## src/rtl/ssp_uart_host_arb.sv

```systemverilog
// Round-robin arbiter that turns requests from two host masters (A, B) into single
// SSP register cycles on the ssp_uart slave port, returning read data with a one-cycle Ack.
module ssp_uart_host_arb #(
  parameter int HOLD_CYC = 2
) (
  input  logic        Clk,
  input  logic        Rst,
  input  logic        A_Req,
  input  logic        A_WnR,
  input  logic [2:0]  A_RA,
  input  logic [11:0] A_DI,
  output logic        A_Ack,
  input  logic        B_Req,
  input  logic        B_WnR,
  input  logic [2:0]  B_RA,
  input  logic [11:0] B_DI,
  output logic        B_Ack,
  output logic [11:0] Rsp_DO,
  output logic        Rsp_Err,
  output logic        Busy,
  output logic        Gnt_B,
  output logic        SSP_SSEL,
  output logic [2:0]  SSP_RA,
  output logic        SSP_WnR,
  output logic [11:0] SSP_DI,
  output logic        SSP_EOC,
  input  logic [11:0] SSP_DO
);

  localparam logic [2:0] IDLE  = 3'd0;
  localparam logic [2:0] SETUP = 3'd1;
  localparam logic [2:0] HOLD  = 3'd2;
  localparam logic [2:0] EOC   = 3'd3;
  localparam logic [2:0] ACK   = 3'd4;
  localparam logic [3:0] HOLD_LD = 4'(HOLD_CYC);

  logic [2:0]  r_state;
  logic [3:0]  r_cnt;
  logic        r_wnr;
  logic [2:0]  r_ra;
  logic [11:0] r_di;
  logic        r_gnt_b;
  logic        r_a_ack, r_b_ack, r_rsp_err, r_busy, r_ssel, r_ssp_wnr, r_eoc;
  logic [11:0] r_rsp_do, r_ssp_di;
  logic [2:0]  r_ssp_ra;

  logic [2:0]  w_nxt;
  logic        w_grant, w_gnt_b, w_wnr, w_err, w_bus;
  logic [2:0]  w_ra;
  logic [11:0] w_di;

  always_comb begin
    w_nxt   = r_state;
    w_grant = 1'b0;
    w_gnt_b = r_gnt_b;
    w_wnr   = r_wnr;
    w_ra    = r_ra;
    w_di    = r_di;
    w_err   = 1'b0;
    case (r_state)
      IDLE: begin
        if (A_Req || B_Req) begin
          w_grant = 1'b1;
          // The pointer holds the last winner, so on contention the other side goes next.
          w_gnt_b = (A_Req && B_Req) ? ~r_gnt_b : B_Req;
          w_wnr   = w_gnt_b ? B_WnR : A_WnR;
          w_ra    = w_gnt_b ? B_RA  : A_RA;
          w_di    = w_gnt_b ? B_DI  : A_DI;
          w_err   = (w_ra > 3'd4);
          w_nxt   = w_err ? ACK : SETUP;
        end
      end
      SETUP:   w_nxt = (HOLD_LD == 4'd0) ? EOC : HOLD;
      HOLD:    if (r_cnt == 4'd1) w_nxt = EOC;
      EOC:     w_nxt = ACK;
      ACK:     w_nxt = IDLE;
      default: w_nxt = IDLE;
    endcase
    w_bus = (w_nxt == SETUP) || (w_nxt == HOLD) || (w_nxt == EOC);
  end

  // Every output is computed from the next state so that it leaves a flop directly.
  always_ff @(posedge Clk or posedge Rst) begin
    if (Rst) begin
      r_state   <= IDLE;
      r_cnt     <= '0;
      r_wnr     <= 1'b0;
      r_ra      <= '0;
      r_di      <= '0;
      r_gnt_b   <= 1'b1;
      r_a_ack   <= 1'b0;
      r_b_ack   <= 1'b0;
      r_rsp_do  <= '0;
      r_rsp_err <= 1'b0;
      r_busy    <= 1'b0;
      r_ssel    <= 1'b0;
      r_ssp_ra  <= '0;
      r_ssp_wnr <= 1'b0;
      r_ssp_di  <= '0;
      r_eoc     <= 1'b0;
    end else begin
      r_state <= w_nxt;
      if (w_grant) begin
        r_wnr   <= w_wnr;
        r_ra    <= w_ra;
        r_di    <= w_di;
        r_gnt_b <= w_gnt_b;
      end
      if (r_state == SETUP)
        r_cnt <= HOLD_LD;
      else if ((r_state == HOLD) && (r_cnt != 4'd1))
        r_cnt <= r_cnt - 4'd1;
      r_a_ack   <= (w_nxt == ACK) && !w_gnt_b;
      r_b_ack   <= (w_nxt == ACK) && w_gnt_b;
      r_rsp_err <= w_err;
      // Read data is taken on the edge that closes the EOC cycle.
      r_rsp_do  <= ((r_state == EOC) && !r_wnr) ? SSP_DO : 12'd0;
      r_busy    <= (w_nxt != IDLE);
      r_ssel    <= w_bus;
      r_eoc     <= (w_nxt == EOC);
      r_ssp_ra  <= w_bus ? w_ra  : 3'd0;
      r_ssp_wnr <= w_bus ? w_wnr : 1'b0;
      r_ssp_di  <= w_bus ? w_di  : 12'd0;
    end
  end

  assign A_Ack    = r_a_ack;
  assign B_Ack    = r_b_ack;
  assign Rsp_DO   = r_rsp_do;
  assign Rsp_Err  = r_rsp_err;
  assign Busy     = r_busy;
  assign Gnt_B    = r_gnt_b;
  assign SSP_SSEL = r_ssel;
  assign SSP_RA   = r_ssp_ra;
  assign SSP_WnR  = r_ssp_wnr;
  assign SSP_DI   = r_ssp_di;
  assign SSP_EOC  = r_eoc;

endmodule

```

## config.mk

```make
export PLATFORM = ihp-sg13g2
export DESIGN_NAME = ssp_uart_host_arb
export DESIGN_NICKNAME = d
export VERILOG_FILES = /design/src/rtl/ssp_uart_host_arb.sv
export SDC_FILE = /design/constraint.sdc
export NUM_CORES = 1
export LEC_CHECK = 0
export ABC_CLOCK_PERIOD_IN_PS = 2060
export BUFFER_PORTS_ARGS = -buffer_cell sg13g2_buf_2
export CORE_AREA = 18 18 143 146
export CTS_BUF_LIST = sg13g2_buf_4 sg13g2_buf_8 sg13g2_buf_16
export DETAILED_ROUTE_END_ITERATION = 8
export DIE_AREA = 0 0 161 164
export SLEW_MARGIN = 20
export SYNTH_ARGS = -nofsm -noshare
export SYNTH_HDL_FRONTEND = slang
export SYNTH_SLANG_ARGS = --single-unit
```

## constraint.sdc

```tcl
create_clock -name Clk -period 2.06 [get_ports Clk]
set_clock_uncertainty 0.05 [all_clocks]
set_input_delay 0.412 -clock Clk [delete_from_list [all_inputs] [get_ports Clk]]
set_output_delay 0.412 -clock Clk [all_outputs]
set_load 0.01 [all_outputs]
```

==> impl_table.tex, run 1 <==
\begin{tabular}{lr}
\hline
Metric & Value \\
\hline
\multicolumn{2}{l}{\textbf{Clock tree}} \\
\quad Number of buffers added for setup after CTS & 0 \\
\quad Cts repair resizes & 0 \\
\quad Worst-case clock buffer depth & 2 \\
\quad Deepest level of the CTS H-tree & 4 \\
\quad Clk slew on worst S/H paths & 0.03 ns \\
\quad CTS buffer count & 17 \\
\quad Clk Tree Root Cell & sg13g2\_buf\_4 \\
\quad Clock tree from TritonCTS & built \\
\quad Latest clock arrival within the worst-skew pair & 0.45 ns \\
\quad Number of hold-repair buffers added at the cts stage & 0 \\
\quad CTS Sinks & 58 \\
\multicolumn{2}{l}{\textbf{Floorplanning}} \\
\quad Total Die Area & 0.0264 mm2 \\
\quad Tapcells & 0 \\
\quad Top-Level Pins & 83 \\
\quad Placeable Area & 0.0155 mm2 \\
\quad Initial Utilization & 0.286 \\
\quad Die boundary height & 164 um \\
\quad Site Rows & 33 \\
\quad Width of the chip & 161 um \\
\multicolumn{2}{l}{\textbf{Drt}} \\
\quad First-pass detailed-route iteration total & 4 \\
\quad Antenna violation net count after detailed routing & 0 \\
\quad Final Routed Wirelength & 9790 um \\
\quad Drt initial violations & 99 \\
\quad Per-cell via count in the routed design & 6.02 \\
\quad DRC violation count after routing & 0 \\
\quad Vias & 2,060 \\
\quad Average wire per cell in the routed design & 28.6 um \\
\multicolumn{2}{l}{\textbf{Synth}} \\
\quad Total nets after synthesis & 270 \\
\quad Proportion of synthesized chip area in sequential cells & 0.641 \\
\quad Mapped cell area & 0.00443 mm2 \\
\quad Post-synthesis sequential element count & 58 \\
\quad Total number of yosys warnings & 1 \\
\quad Dominant cells by area after synthesis & sg13g2\_dfrbpq\_1 (64\%), sg13g2\_a21oi\_1 (8.0\%), sg13g2\_a221oi\_1 (5.6\%), sg13g2\_and3\_1 (4.6\%), sg13g2\_nor2\_1 (3.3\%) \\
\quad Mapped Avg Cell Area & 20.0 um2 \\
\quad Yosys top cell area share & 0.641 \\
\quad Number of standard cells after synthesis & 222 \\
\quad Primary FF master, synth & sg13g2\_dfrbpq\_1 \\
\quad Count of distinct cell types in the synthesized netlist & 24 \\
\quad Top cell type by total area after synthesis & sg13g2\_dfrbpq\_1 \\
\multicolumn{2}{l}{\textbf{Hold path}} \\
\quad Path type of the worst min-delay path & in2reg \\
\quad Hold path start & SSP\_DO[10] \\
\multicolumn{2}{l}{\textbf{Final layout}} \\
\quad Number of inserted diodes & 0 \\
\quad Footprint of the multi-input gates & 0.00143 mm2 \\
\quad Layout filler cell count & 983 \\
\quad Share of final-layout standard cells stronger than drive strength 1 & 0.298 \\
\quad Post-layout net count & 386 \\
\quad Total area of sequential cells & 0.00284 mm2 \\
\quad Cell area after layout & 0.00605 mm2 \\
\quad Area Overhead vs Synth & 36.3\% \\
\multicolumn{2}{l}{\textbf{Worst setup path}} \\
\quad Critical path class & reg2reg \\
\quad Critical path cell sequence & nor3\_2, nor2b\_2, nand3\_1, buf\_1, a221oi\_1 \\
\quad Startpoint of the most critical register-to-register path & r\_state[2] \\
\quad Worst-path fanout max & 8 \\
\quad Worst path max stage delay & 0.25 ns \\
\quad WP data arrival & 1.76 ns \\
\quad Worst Setup SP & r\_state[2] \\
\quad Worst Setup End Kind & flop \\
\quad Data required time at the worst endpoint & 2.32 ns \\
\quad Cell at the slowest stage of the critical path & sg13g2\_nand3\_1 \\
\quad Kind of launch point of the worst setup path & flop \\
\multicolumn{2}{l}{\textbf{Placed design}} \\
\quad DP Area & 0.00527 mm2 \\
\quad Worst slack after detailed placement & 0.478 ns \\
\quad Count of buffers from port buffering & 82 \\
\quad Placer congestion estimate & 0.568 \\
\quad Detail Placement HPWL & 7610 um \\
\multicolumn{2}{l}{\textbf{STA}} \\
\quad Number of failing setup endpoints in the final timing report & 0 \\
\quad Setup TNS after final layout & 0 ns \\
\quad Hold Fails Final Rpt & 0 \\
\quad Rel. slew slack & 0.870 \\
\quad Final critical-path setup slack & 0.564 ns \\
\quad Timing-limited maximum frequency & 668 MHz \\
\quad Max-slew violations & 0 \\
\quad Max-fanout violation count & 1 \\
\quad Setup repair after global routing missed its margin & no \\
\quad Worst-margin pin slew & 0.327 ns \\
\quad Time the final worst path needs with I/O delays and setup & 1.50 ns \\
\quad Final worst path period share & 0.726 \\
\multicolumn{2}{l}{\textbf{Global routing}} \\
\quad Largest net degree at the start of global routing & 17 \\
\quad Global-route wire length before repair & 14,600 um \\
\quad Global router's overall resource usage & 0.0515 \\
\quad Number of global-route vias before repair & 2,132 \\
\quad Initial antenna violation count & 0 \\
\quad Remaining global-route overflow & 0 \\
\multicolumn{2}{l}{\textbf{Power}} \\
\quad Power density over the cells & 810 mW/mm2 \\
\quad Cell leakage power & 0.630 uW \\
\quad Max IR drop VDD & 0.00841 V \\
\quad Sum of internal, switching and leakage power & 4900 uW \\
\multicolumn{2}{l}{\textbf{Outcome}} \\
\quad Violated checks & fanout limit \\
\quad Outcome & finished with violations \\
\multicolumn{2}{l}{\textbf{Run}} \\
\quad Count of max-cap constraint violations & 0 \\
\hline
\end{tabular}
[layer usage]
layer   vias to the layer above  wire (um)  GRT usage
Metal1                     1079          -          -
Metal4                        2        158          0
Metal2                      936       5350      0.132
Metal3                       43       4270     0.0811
Metal5                        -          2          0
[path summary, 6_finish.rpt]
kind / to / slack [ns] / depth (start not counted)
hold reg to reg: r_di[5] / 0.26 / 2
setup reg to reg: SSP_DI[1] / 0.56 / 5
max in group asynchronous: r_ra[2] / 1.26 / 4
min in group asynchronous: Rsp_DO[11] / 0.25 / 2
setup / recovery: SSP_DI[1] / 0.56 / 5
hold / removal: Rsp_DO[10] / 0.06 / 2
[cell usage in the layout, fill, tap and decap left out, types with 13 or more instances in the layout]
cell type,Yosys,final
sg13g2_buf_2,5,83
sg13g2_dfrbpq_1,58,58
sg13g2_a21oi_1,39,39
sg13g2_buf_1,9,29
sg13g2_nor2_1,20,20
sg13g2_a221oi_1,17,17
sg13g2_and3_1,16,16
sg13g2_buf_16,0,16
sg13g2_inv_1,7,13
sg13g2_and2_1,13,13
[cells by family (layout without fill, tap and decap cells)]
logic type,Yosys count,in the layout,synth area share
compound gates,69,69,0.165
simple gates,72,72,0.154
flops,58,58,0.641
buf+inv,22,142,0.0368
xor+xnor,1,1,0.00327
[cell type report]
cell class,count,area share
sequential,58,0.470
timing repair buffer,112,0.159
inverter,7,0.00630
multi-input combinational,142,0.236
clock inverter,6,0.00540
clock buffer,17,0.122
[critical path: cells and delay by family, from the launching register on]
kind	cells	cell delay, ns
and+or+nand+nor	3	0.66
DFF	1	0.24
buffers and inverters	1	0.22
AOI/OAI and AO/OA	1	0.18
[where the power goes]
group	total (uW)	internal (uW)	switching (uW)
Combinational	1030	418	614
Sequential	2250	2130	121
Clock	1620	1190	425
[synthesized netlist by cell type (all sizes together) (3+ instances only)]
| cell type | number |
|---|---|
| a21oi | 39 |
| a221oi | 17 |
| inv | 7 |
| a21o | 3 |
| nand2b | 3 |
| o21ai | 8 |
| and3 | 16 |
| nand2 | 6 |
| dfrbpq | 58 |
| buf | 15 |
| nor2 | 20 |
| and2 | 13 |
| nor3 | 4 |
[registers in the layout (all words and copies together), names as in the netlist, 3 cells and up]
signal / cells
r_state: 3
SSP_DI: 12
r_di: 12
r_ra: 3
SSP_RA: 3
r_cnt: 4
Rsp_DO: 12
[metrics by stage]
| step | instances | hold WS (ns) | utilization |
|---|---|---|---|
| 2_1_floorplan | 222 | 0.222 | - |
| 3_3_place_gp | 319 | 0.248 | 0.340 |
| 3_5_place_dp | 319 | 0.251 | 0.340 |
| 4_1_cts | 342 | 0.0373 | 0.390 |
| 5_1_grt | 342 | 0.0210 | 0.390 |
| 6_report | 342 | 0.0555 | 0.390 |
Power figures use the tool's default switching activity.
==> run 2: changes to the inputs <==
ABC_CLOCK_PERIOD_IN_PS = 1500   (was 2060)
clock period = 1.5 ns   (was 2.06 ns; I/O delays follow)
==> impl_table.tex, run 2 (synthesis results as in run 1) <==
\begin{tabular}{lr}
\hline
Metric & Value \\
\hline
\multicolumn{2}{l}{\textbf{Floorplanning}} \\
\quad Top-Level Pins & 83 (unchanged) \\
\quad Die boundary height & 164 um (unchanged) \\
\quad Initial Utilization & 0.286 (unchanged) \\
\quad Placeable Area & 0.0155 mm2 (unchanged) \\
\quad Site Rows & 33 (unchanged) \\
\quad Tapcells & 0 (unchanged) \\
\quad Width of the chip & 161 um (unchanged) \\
\quad Total Die Area & 0.0264 mm2 (unchanged) \\
\multicolumn{2}{l}{\textbf{STA}} \\
\quad Setup repair after global routing missed its margin & no \\
\quad Hold Fails Final Rpt & 0 (unchanged) \\
\quad Hold\_ws & 0.0371 ns (-0.0184 ns) \\
\quad Number of failing setup endpoints in the final timing report & 0 (unchanged) \\
\quad Worst-margin pin slew & 0.326 ns (-0.000758 ns) \\
\quad Timing-limited maximum frequency & 779 MHz (+17\%) \\
\quad Setup TNS after final layout & 0 ns (unchanged) \\
\quad Max-fanout violation count & 1 (unchanged) \\
\quad Rel. slew slack & 0.870 (about the same) \\
\quad Final worst path period share & 0.856 (+0.129) \\
\quad Time the final worst path needs with I/O delays and setup & 1.28 ns (-0.213 ns) \\
\quad Max-slew violations & 0 (unchanged) \\
\multicolumn{2}{l}{\textbf{Clock tree}} \\
\quad Latest clock arrival within the worst-skew pair & 0.45 ns (about the same) \\
\quad Clock tree from TritonCTS & built \\
\quad Number of buffers added for setup after CTS & 0 (unchanged) \\
\quad Deepest level of the CTS H-tree & 4 (unchanged) \\
\quad Clk Tree Root Cell & sg13g2\_buf\_4 \\
\quad Number of hold-repair buffers added at the cts stage & 12 (+12) \\
\quad Worst-case clock buffer depth & 2 (unchanged) \\
\quad CTS Sinks & 58 (unchanged) \\
\quad Cts repair resizes & 0 (unchanged) \\
\quad CTS buffer count & 17 (unchanged) \\
\quad Clk slew on worst S/H paths & 0.03 ns (about the same) \\
\multicolumn{2}{l}{\textbf{Drt}} \\
\quad Antenna violation net count after detailed routing & 0 (unchanged) \\
\quad WL Metal3 & 4330 um (+1.3\%) \\
\quad Drt initial violations & 102 (+3.0\%) \\
\quad Metal4 layer wire length in the routed design & 121 um (-23\%) \\
\quad Average wire per cell in the routed design & 27.3 um (-4.8\%) \\
\quad Per-cell via count in the routed design & 5.77 (-4.2\%) \\
\quad First-pass detailed-route iteration total & 4 (unchanged) \\
\quad Vias & 2,048 (-0.58\%) \\
\quad DRC violation count after routing & 0 (unchanged) \\
\quad Wire length on Metal2 & 5230 um (-2.4\%) \\
\quad Final Routed Wirelength & 9680 um (-1.1\%) \\
\multicolumn{2}{l}{\textbf{Final layout}} \\
\quad Footprint of the multi-input gates & 0.00143 mm2 (unchanged) \\
\quad Share of final-layout standard cells stronger than drive strength 1 & 0.301 (+0.00316) \\
\quad Layout filler cell count & 935 (-4.9\%) \\
\quad Area Overhead vs Synth & 41.1\% \\
\quad Post-layout net count & 399 (+3.4\%) \\
\quad Total area of sequential cells & 0.00284 mm2 (unchanged) \\
\quad Most used cells in the layout excluding fill and tap cells & sg13g2\_buf\_2 (87), sg13g2\_dfrbpq\_1 (58), sg13g2\_a21oi\_1 (39) \\
\quad Number of inserted diodes & 0 (unchanged) \\
\quad Layout Utilization & 0.404 (+0.0137) \\
\quad Cell area after layout & 0.00626 mm2 (+3.5\%) \\
\quad Most common cell after layout, fill and taps aside & sg13g2\_buf\_2 \\
\multicolumn{2}{l}{\textbf{Placed design}} \\
\quad DP Area & 0.00529 mm2 (+0.31\%) \\
\quad Placer congestion estimate & 0.550 (-3.1\%) \\
\quad Count of buffers from port buffering & 82 (unchanged) \\
\quad Detail Placement HPWL & 7450 um (-2.1\%) \\
\multicolumn{2}{l}{\textbf{Worst setup path}} \\
\quad Buf/Inv on CP & 2 (+1) \\
\quad Cell occurring most often along the worst timing path & sg13g2\_buf\_1 \\
\quad Worst Setup End Kind & flop \\
\quad Top cell family by delay on the critical path & simple AND/OR/NAND/NOR gates \\
\quad Critical path cell sequence & nor3\_2, nor2b\_2, buf\_1, buf\_1, nor2\_1, a221oi\_1 \\
\quad Data required time at the worst endpoint & 1.76 ns (-0.56 ns) \\
\quad Critical path class & reg2reg \\
\quad WP data arrival & 1.54 ns (-0.22 ns) \\
\quad Worst-path fanout max & 8 (unchanged) \\
\quad Kind of launch point of the worst setup path & flop \\
\quad Cell at the slowest stage of the critical path & sg13g2\_dfrbpq\_1 \\
\quad Worst path max stage delay & 0.25 ns (about the same) \\
\multicolumn{2}{l}{\textbf{Global routing}} \\
\quad Remaining global-route overflow & 0 (unchanged) \\
\quad Largest net degree at the start of global routing & 17 (unchanged) \\
\quad Global router's overall resource usage & 0.0516 (about the same) \\
\quad Global-route wire length before repair & 14,700 um (+0.74\%) \\
\quad Initial antenna violation count & 0 (unchanged) \\
\quad Number of global-route vias before repair & 2,106 (-1.2\%) \\
\multicolumn{2}{l}{\textbf{Hold path}} \\
\quad Path type of the worst min-delay path & in2reg \\
\multicolumn{2}{l}{\textbf{Power}} \\
\quad Cell leakage power & 0.630 uW (about the same) \\
\quad Max IR drop VDD & 0.0148 V (+76\%) \\
\quad Power density over the cells & 1080 mW/mm2 (+33\%) \\
\quad Sum of internal, switching and leakage power & 6760 uW (+38\%) \\
\multicolumn{2}{l}{\textbf{Run}} \\
\quad Count of max-cap constraint violations & 0 (unchanged) \\
\multicolumn{2}{l}{\textbf{Outcome}} \\
\quad Violated checks & fanout limit \\
\quad Outcome & finished with violations \\
\hline
\end{tabular}
## run 2: cell types whose count changed in the layout (fill, tap and decap cells not counted), sizes merged
cell and delta:
buf +1, dlygate4sd3 +12
## run 2: metal layers
layer	part of all wire	vias to the layer above	GRT usage
Metal5	0	-	0
Metal4	0.013	0	0.000176
Metal3	0.45	28	0.0844
Metal2	0.54	909	0.127
Metal1	-	1111	-
## run 2: final timing paths
kind	startpoint	to	slack (ns)	cells after the start
min reg2reg	r_di[4]	r_di[4]	0.26	2
min	A_Req	A_Ack	0.04	3
max	r_state[1]	SSP_DI[6]	0.22	6
min in group asynchronous	Rst	SSP_WnR	0.06	2
max reg2reg	r_state[1]	SSP_DI[6]	0.22	6
max in group asynchronous	Rst	r_di[2]	0.87	4
## run 2: power breakdown
group / internal (uW) / total, uW / switching, uW
sequential: 2920 / 3080 / 161
combinational: 605 / 1460 / 852
clock: 1640 / 2220 / 581
total: 5170 / 6760 / 1590
## run 2: worst register-to-register path: stages (launching register included)
cell and delay (ns):
sg13g2_dfrbpq_1 0.25, sg13g2_nor3_2 0.11, sg13g2_nor2b_2 0.18, sg13g2_buf_1 0.18, sg13g2_buf_1 0.19, sg13g2_nor2_1 0.08
sg13g2_a221oi_1 0.09
## run 2: area by class of cell
cell class / count / area share
inverter: 7 / 0.00638
multi-input combinational: 142 / 0.228
sequential: 58 / 0.454
clock buffer: 17 / 0.118
timing repair buffer: 125 / 0.188
clock inverter: 6 / 0.00522
## run 2: through the flow
step	cells	worst slack [ns]
3_3_place_gp	320	0.201
6_report	355	0.216
2_1_floorplan	222	0.364
4_1_cts	355	0.217
3_5_place_dp	320	0.0909
5_1_grt	355	0.0865
==> run 3: changes to the inputs <==
BUFFER_PORTS_ARGS = unset   (was -buffer_cell sg13g2_buf_2)
DONT_BUFFER_PORTS = 1   (was unset)
==> impl_table.tex, run 3 (synthesis results as in run 1) <==
\begin{tabular}{lr}
\hline
Metric & Value \\
\hline
\multicolumn{2}{l}{\textbf{Final layout}} \\
\quad Area Overhead vs Synth & 32.2\% \\
\quad Number of inserted diodes & 0 (unchanged) \\
\quad Layout filler cell count & 935 (unchanged) \\
\quad Most used cells in the layout excluding fill and tap cells & sg13g2\_dfrbpq\_1 (58), sg13g2\_a21oi\_1 (39), sg13g2\_dlygate4sd3\_1 (33) \\
\quad Most common cell after layout, fill and taps aside & sg13g2\_dfrbpq\_1 \\
\quad Post-layout net count & 337 (-16\%) \\
\quad Share of final-layout standard cells stronger than drive strength 1 & 0.0922 (-0.209) \\
\multicolumn{2}{l}{\textbf{STA}} \\
\quad Max-slew violations & 0 (unchanged) \\
\quad Worst-margin pin slew & 0.331 ns (+0.00522 ns) \\
\quad Setup repair after global routing missed its margin & no \\
\quad Timing-limited maximum frequency & 764 MHz (-2.0\%) \\
\quad Hold Fails Final Rpt & 0 (unchanged) \\
\quad Setup TNS after final layout & 0 ns (unchanged) \\
\quad Number of failing setup endpoints in the final timing report & 0 (unchanged) \\
\quad Rel. slew slack & 0.868 (-0.00208) \\
\quad Final worst path period share & 0.873 (+0.0173) \\
\quad Hold\_ws & 0.0168 ns (-0.0203 ns) \\
\quad Max-fanout violation count & 1 (unchanged) \\
\quad Time the final worst path needs with I/O delays and setup & 1.31 ns (+0.0259 ns) \\
\multicolumn{2}{l}{\textbf{Floorplanning}} \\
\quad Width of the chip & 161 um (unchanged) \\
\quad Site Rows & 33 (unchanged) \\
\quad Tapcells & 0 (unchanged) \\
\quad Initial Utilization & 0.286 (unchanged) \\
\quad Top-Level Pins & 83 (unchanged) \\
\quad Placeable Area & 0.0155 mm2 (unchanged) \\
\quad Total Die Area & 0.0264 mm2 (unchanged) \\
\quad Die boundary height & 164 um (unchanged) \\
\multicolumn{2}{l}{\textbf{Drt}} \\
\quad Antenna violation net count after detailed routing & 0 (unchanged) \\
\quad DRC violation count after routing & 0 (unchanged) \\
\quad Vias & 1,871 (-8.6\%) \\
\quad First-pass detailed-route iteration total & 4 (unchanged) \\
\quad Final Routed Wirelength & 9430 um (-2.6\%) \\
\quad Per-cell via count in the routed design & 6.39 (+11\%) \\
\quad Drt initial violations & 62 (-39\%) \\
\quad Average wire per cell in the routed design & 32.2 um (+18\%) \\
\multicolumn{2}{l}{\textbf{Outcome}} \\
\quad Outcome & finished with violations \\
\quad Violated checks & fanout limit \\
\multicolumn{2}{l}{\textbf{Global routing}} \\
\quad Metal3 track demand over resource & 0.0840 (-0.000394) \\
\quad Largest net degree at the start of global routing & 22 (+5) \\
\quad Most crowded layer after global routing & Metal2 \\
\quad Initial antenna violation count & 0 (unchanged) \\
\quad Remaining global-route overflow & 0 (unchanged) \\
\quad Number of global-route vias before repair & 1,981 (-5.9\%) \\
\quad Metal4 GRT Util & 0 (-0.000176) \\
\quad Metal2 capacity usage during global routing & 0.125 (-0.00212) \\
\quad Global-route wire length before repair & 14,200 um (-3.4\%) \\
\quad Global router's overall resource usage & 0.0510 (-0.000605) \\
\multicolumn{2}{l}{\textbf{Power}} \\
\quad Power density over the cells & 1120 mW/mm2 (+4.0\%) \\
\quad Sequential group share of total power & 0.483 (+0.027) \\
\quad Switching power & 1540 uW (-3.6\%) \\
\quad Max IR drop VDD & 0.0154 V (+4.2\%) \\
\quad Clock power share & 0.336 (+0.008) \\
\quad Share of total power in combinational logic & 0.181 (-0.035) \\
\quad Cell leakage power & 0.653 uW (+3.7\%) \\
\quad Internal power & 5050 uW (-2.2\%) \\
\quad Net switching fraction of the power & 0.233 (-0.00252) \\
\multicolumn{2}{l}{\textbf{Hold path}} \\
\quad Path type of the worst min-delay path & in2reg \\
\multicolumn{2}{l}{\textbf{Worst setup path}} \\
\quad Data required time at the worst endpoint & 1.75 ns (about the same) \\
\quad WP data arrival & 1.56 ns (+0.02 ns) \\
\quad Worst-path fanout max & 8 (unchanged) \\
\quad Critical path class & reg2reg \\
\quad Worst Setup End Kind & flop \\
\quad Kind of launch point of the worst setup path & flop \\
\multicolumn{2}{l}{\textbf{Clock tree}} \\
\quad Number of buffers added for setup after CTS & 0 (unchanged) \\
\quad Clock tree from TritonCTS & built \\
\quad Clk slew on worst S/H paths & 0.03 ns (about the same) \\
\quad Worst-case clock buffer depth & 2 (unchanged) \\
\quad Latest clock arrival within the worst-skew pair & 0.46 ns (about the same) \\
\quad Deepest level of the CTS H-tree & 4 (unchanged) \\
\quad Number of hold-repair buffers added at the cts stage & 30 (+18) \\
\quad Cts repair resizes & 0 (unchanged) \\
\quad CTS Sinks & 58 (unchanged) \\
\quad Clk Tree Root Cell & sg13g2\_buf\_4 \\
\quad CTS buffer count & 17 (unchanged) \\
\multicolumn{2}{l}{\textbf{Run}} \\
\quad Count of max-cap constraint violations & 0 (unchanged) \\
\multicolumn{2}{l}{\textbf{Placed design}} \\
\quad Detail Placement HPWL & 7020 um (-5.8\%) \\
\quad Count of buffers from port buffering & 0 (-100\%) \\
\quad Placer congestion estimate & 0.559 (+1.6\%) \\
\hline
\end{tabular}
run 3: final cells by class:
class                      instances  area, um2  share of cell area
multi-input combinational        142       1430               0.244
clock buffer                      17        740               0.126
clock inverter                     6       32.7             0.00557
timing repair buffer              63        780               0.133
inverter                           7       39.9             0.00681
sequential                        58       2840               0.485
run 3: through the flow:
step / instance area [um2] / total power (uW) / util / std cells / setup slack, ns
floorplan: 4440 / 3980 / - / 222 / 0.364
global placement: 4550 / 4330 / 0.294 / 237 / 0.181
detailed placement: 4550 / 4360 / 0.294 / 237 / 0.167
CTS: 5820 / 6650 / 0.375 / 290 / 0.180
global route: 5860 / 6920 / 0.378 / 293 / 0.0749
finish: 5860 / 6590 / 0.378 / 293 / 0.190
run 3: layer usage:
| metal | part of all wire | wire, um |
|---|---|---|
| Metal5 | 0.00074 | 7 |
| Metal4 | 0.010 | 97 |
| Metal3 | 0.45 | 4250 |
| Metal2 | 0.54 | 5070 |
run 3: path summary, 6_finish.rpt:
path                            start          to  slack (ns)  cells past startpoint
min in group asynchronous         Rst   Rsp_DO[7]        0.38                      2
max                        r_state[2]  SSP_DI[11]        0.19                      5
max reg2reg                r_state[2]  SSP_DI[11]        0.19                      5
max in group asynchronous         Rst     SSP_EOC        0.57                      4
min                             B_Req       r_wnr        0.02                      3
min reg2reg                   r_ra[1]     r_ra[1]        0.26                      2
run 3: critical path: stages, from the launching register on:
cell,delay (ns)
sg13g2_dfrbpq_1,0.23
sg13g2_nor3_2,0.18
sg13g2_nor2b_2,0.23
sg13g2_nand3_1,0.13
sg13g2_buf_1,0.14
sg13g2_a221oi_1,0.19
run 3: power groups by stage:
stage	registers (uW)	logic, uW	clock network [uW]
after floorplan	3120	859	0
after global placement	3220	1110	0
after detailed placement	3220	1140	0
after CTS	3210	1190	2250
after global routing	3240	1360	2330
final	3180	1190	2210
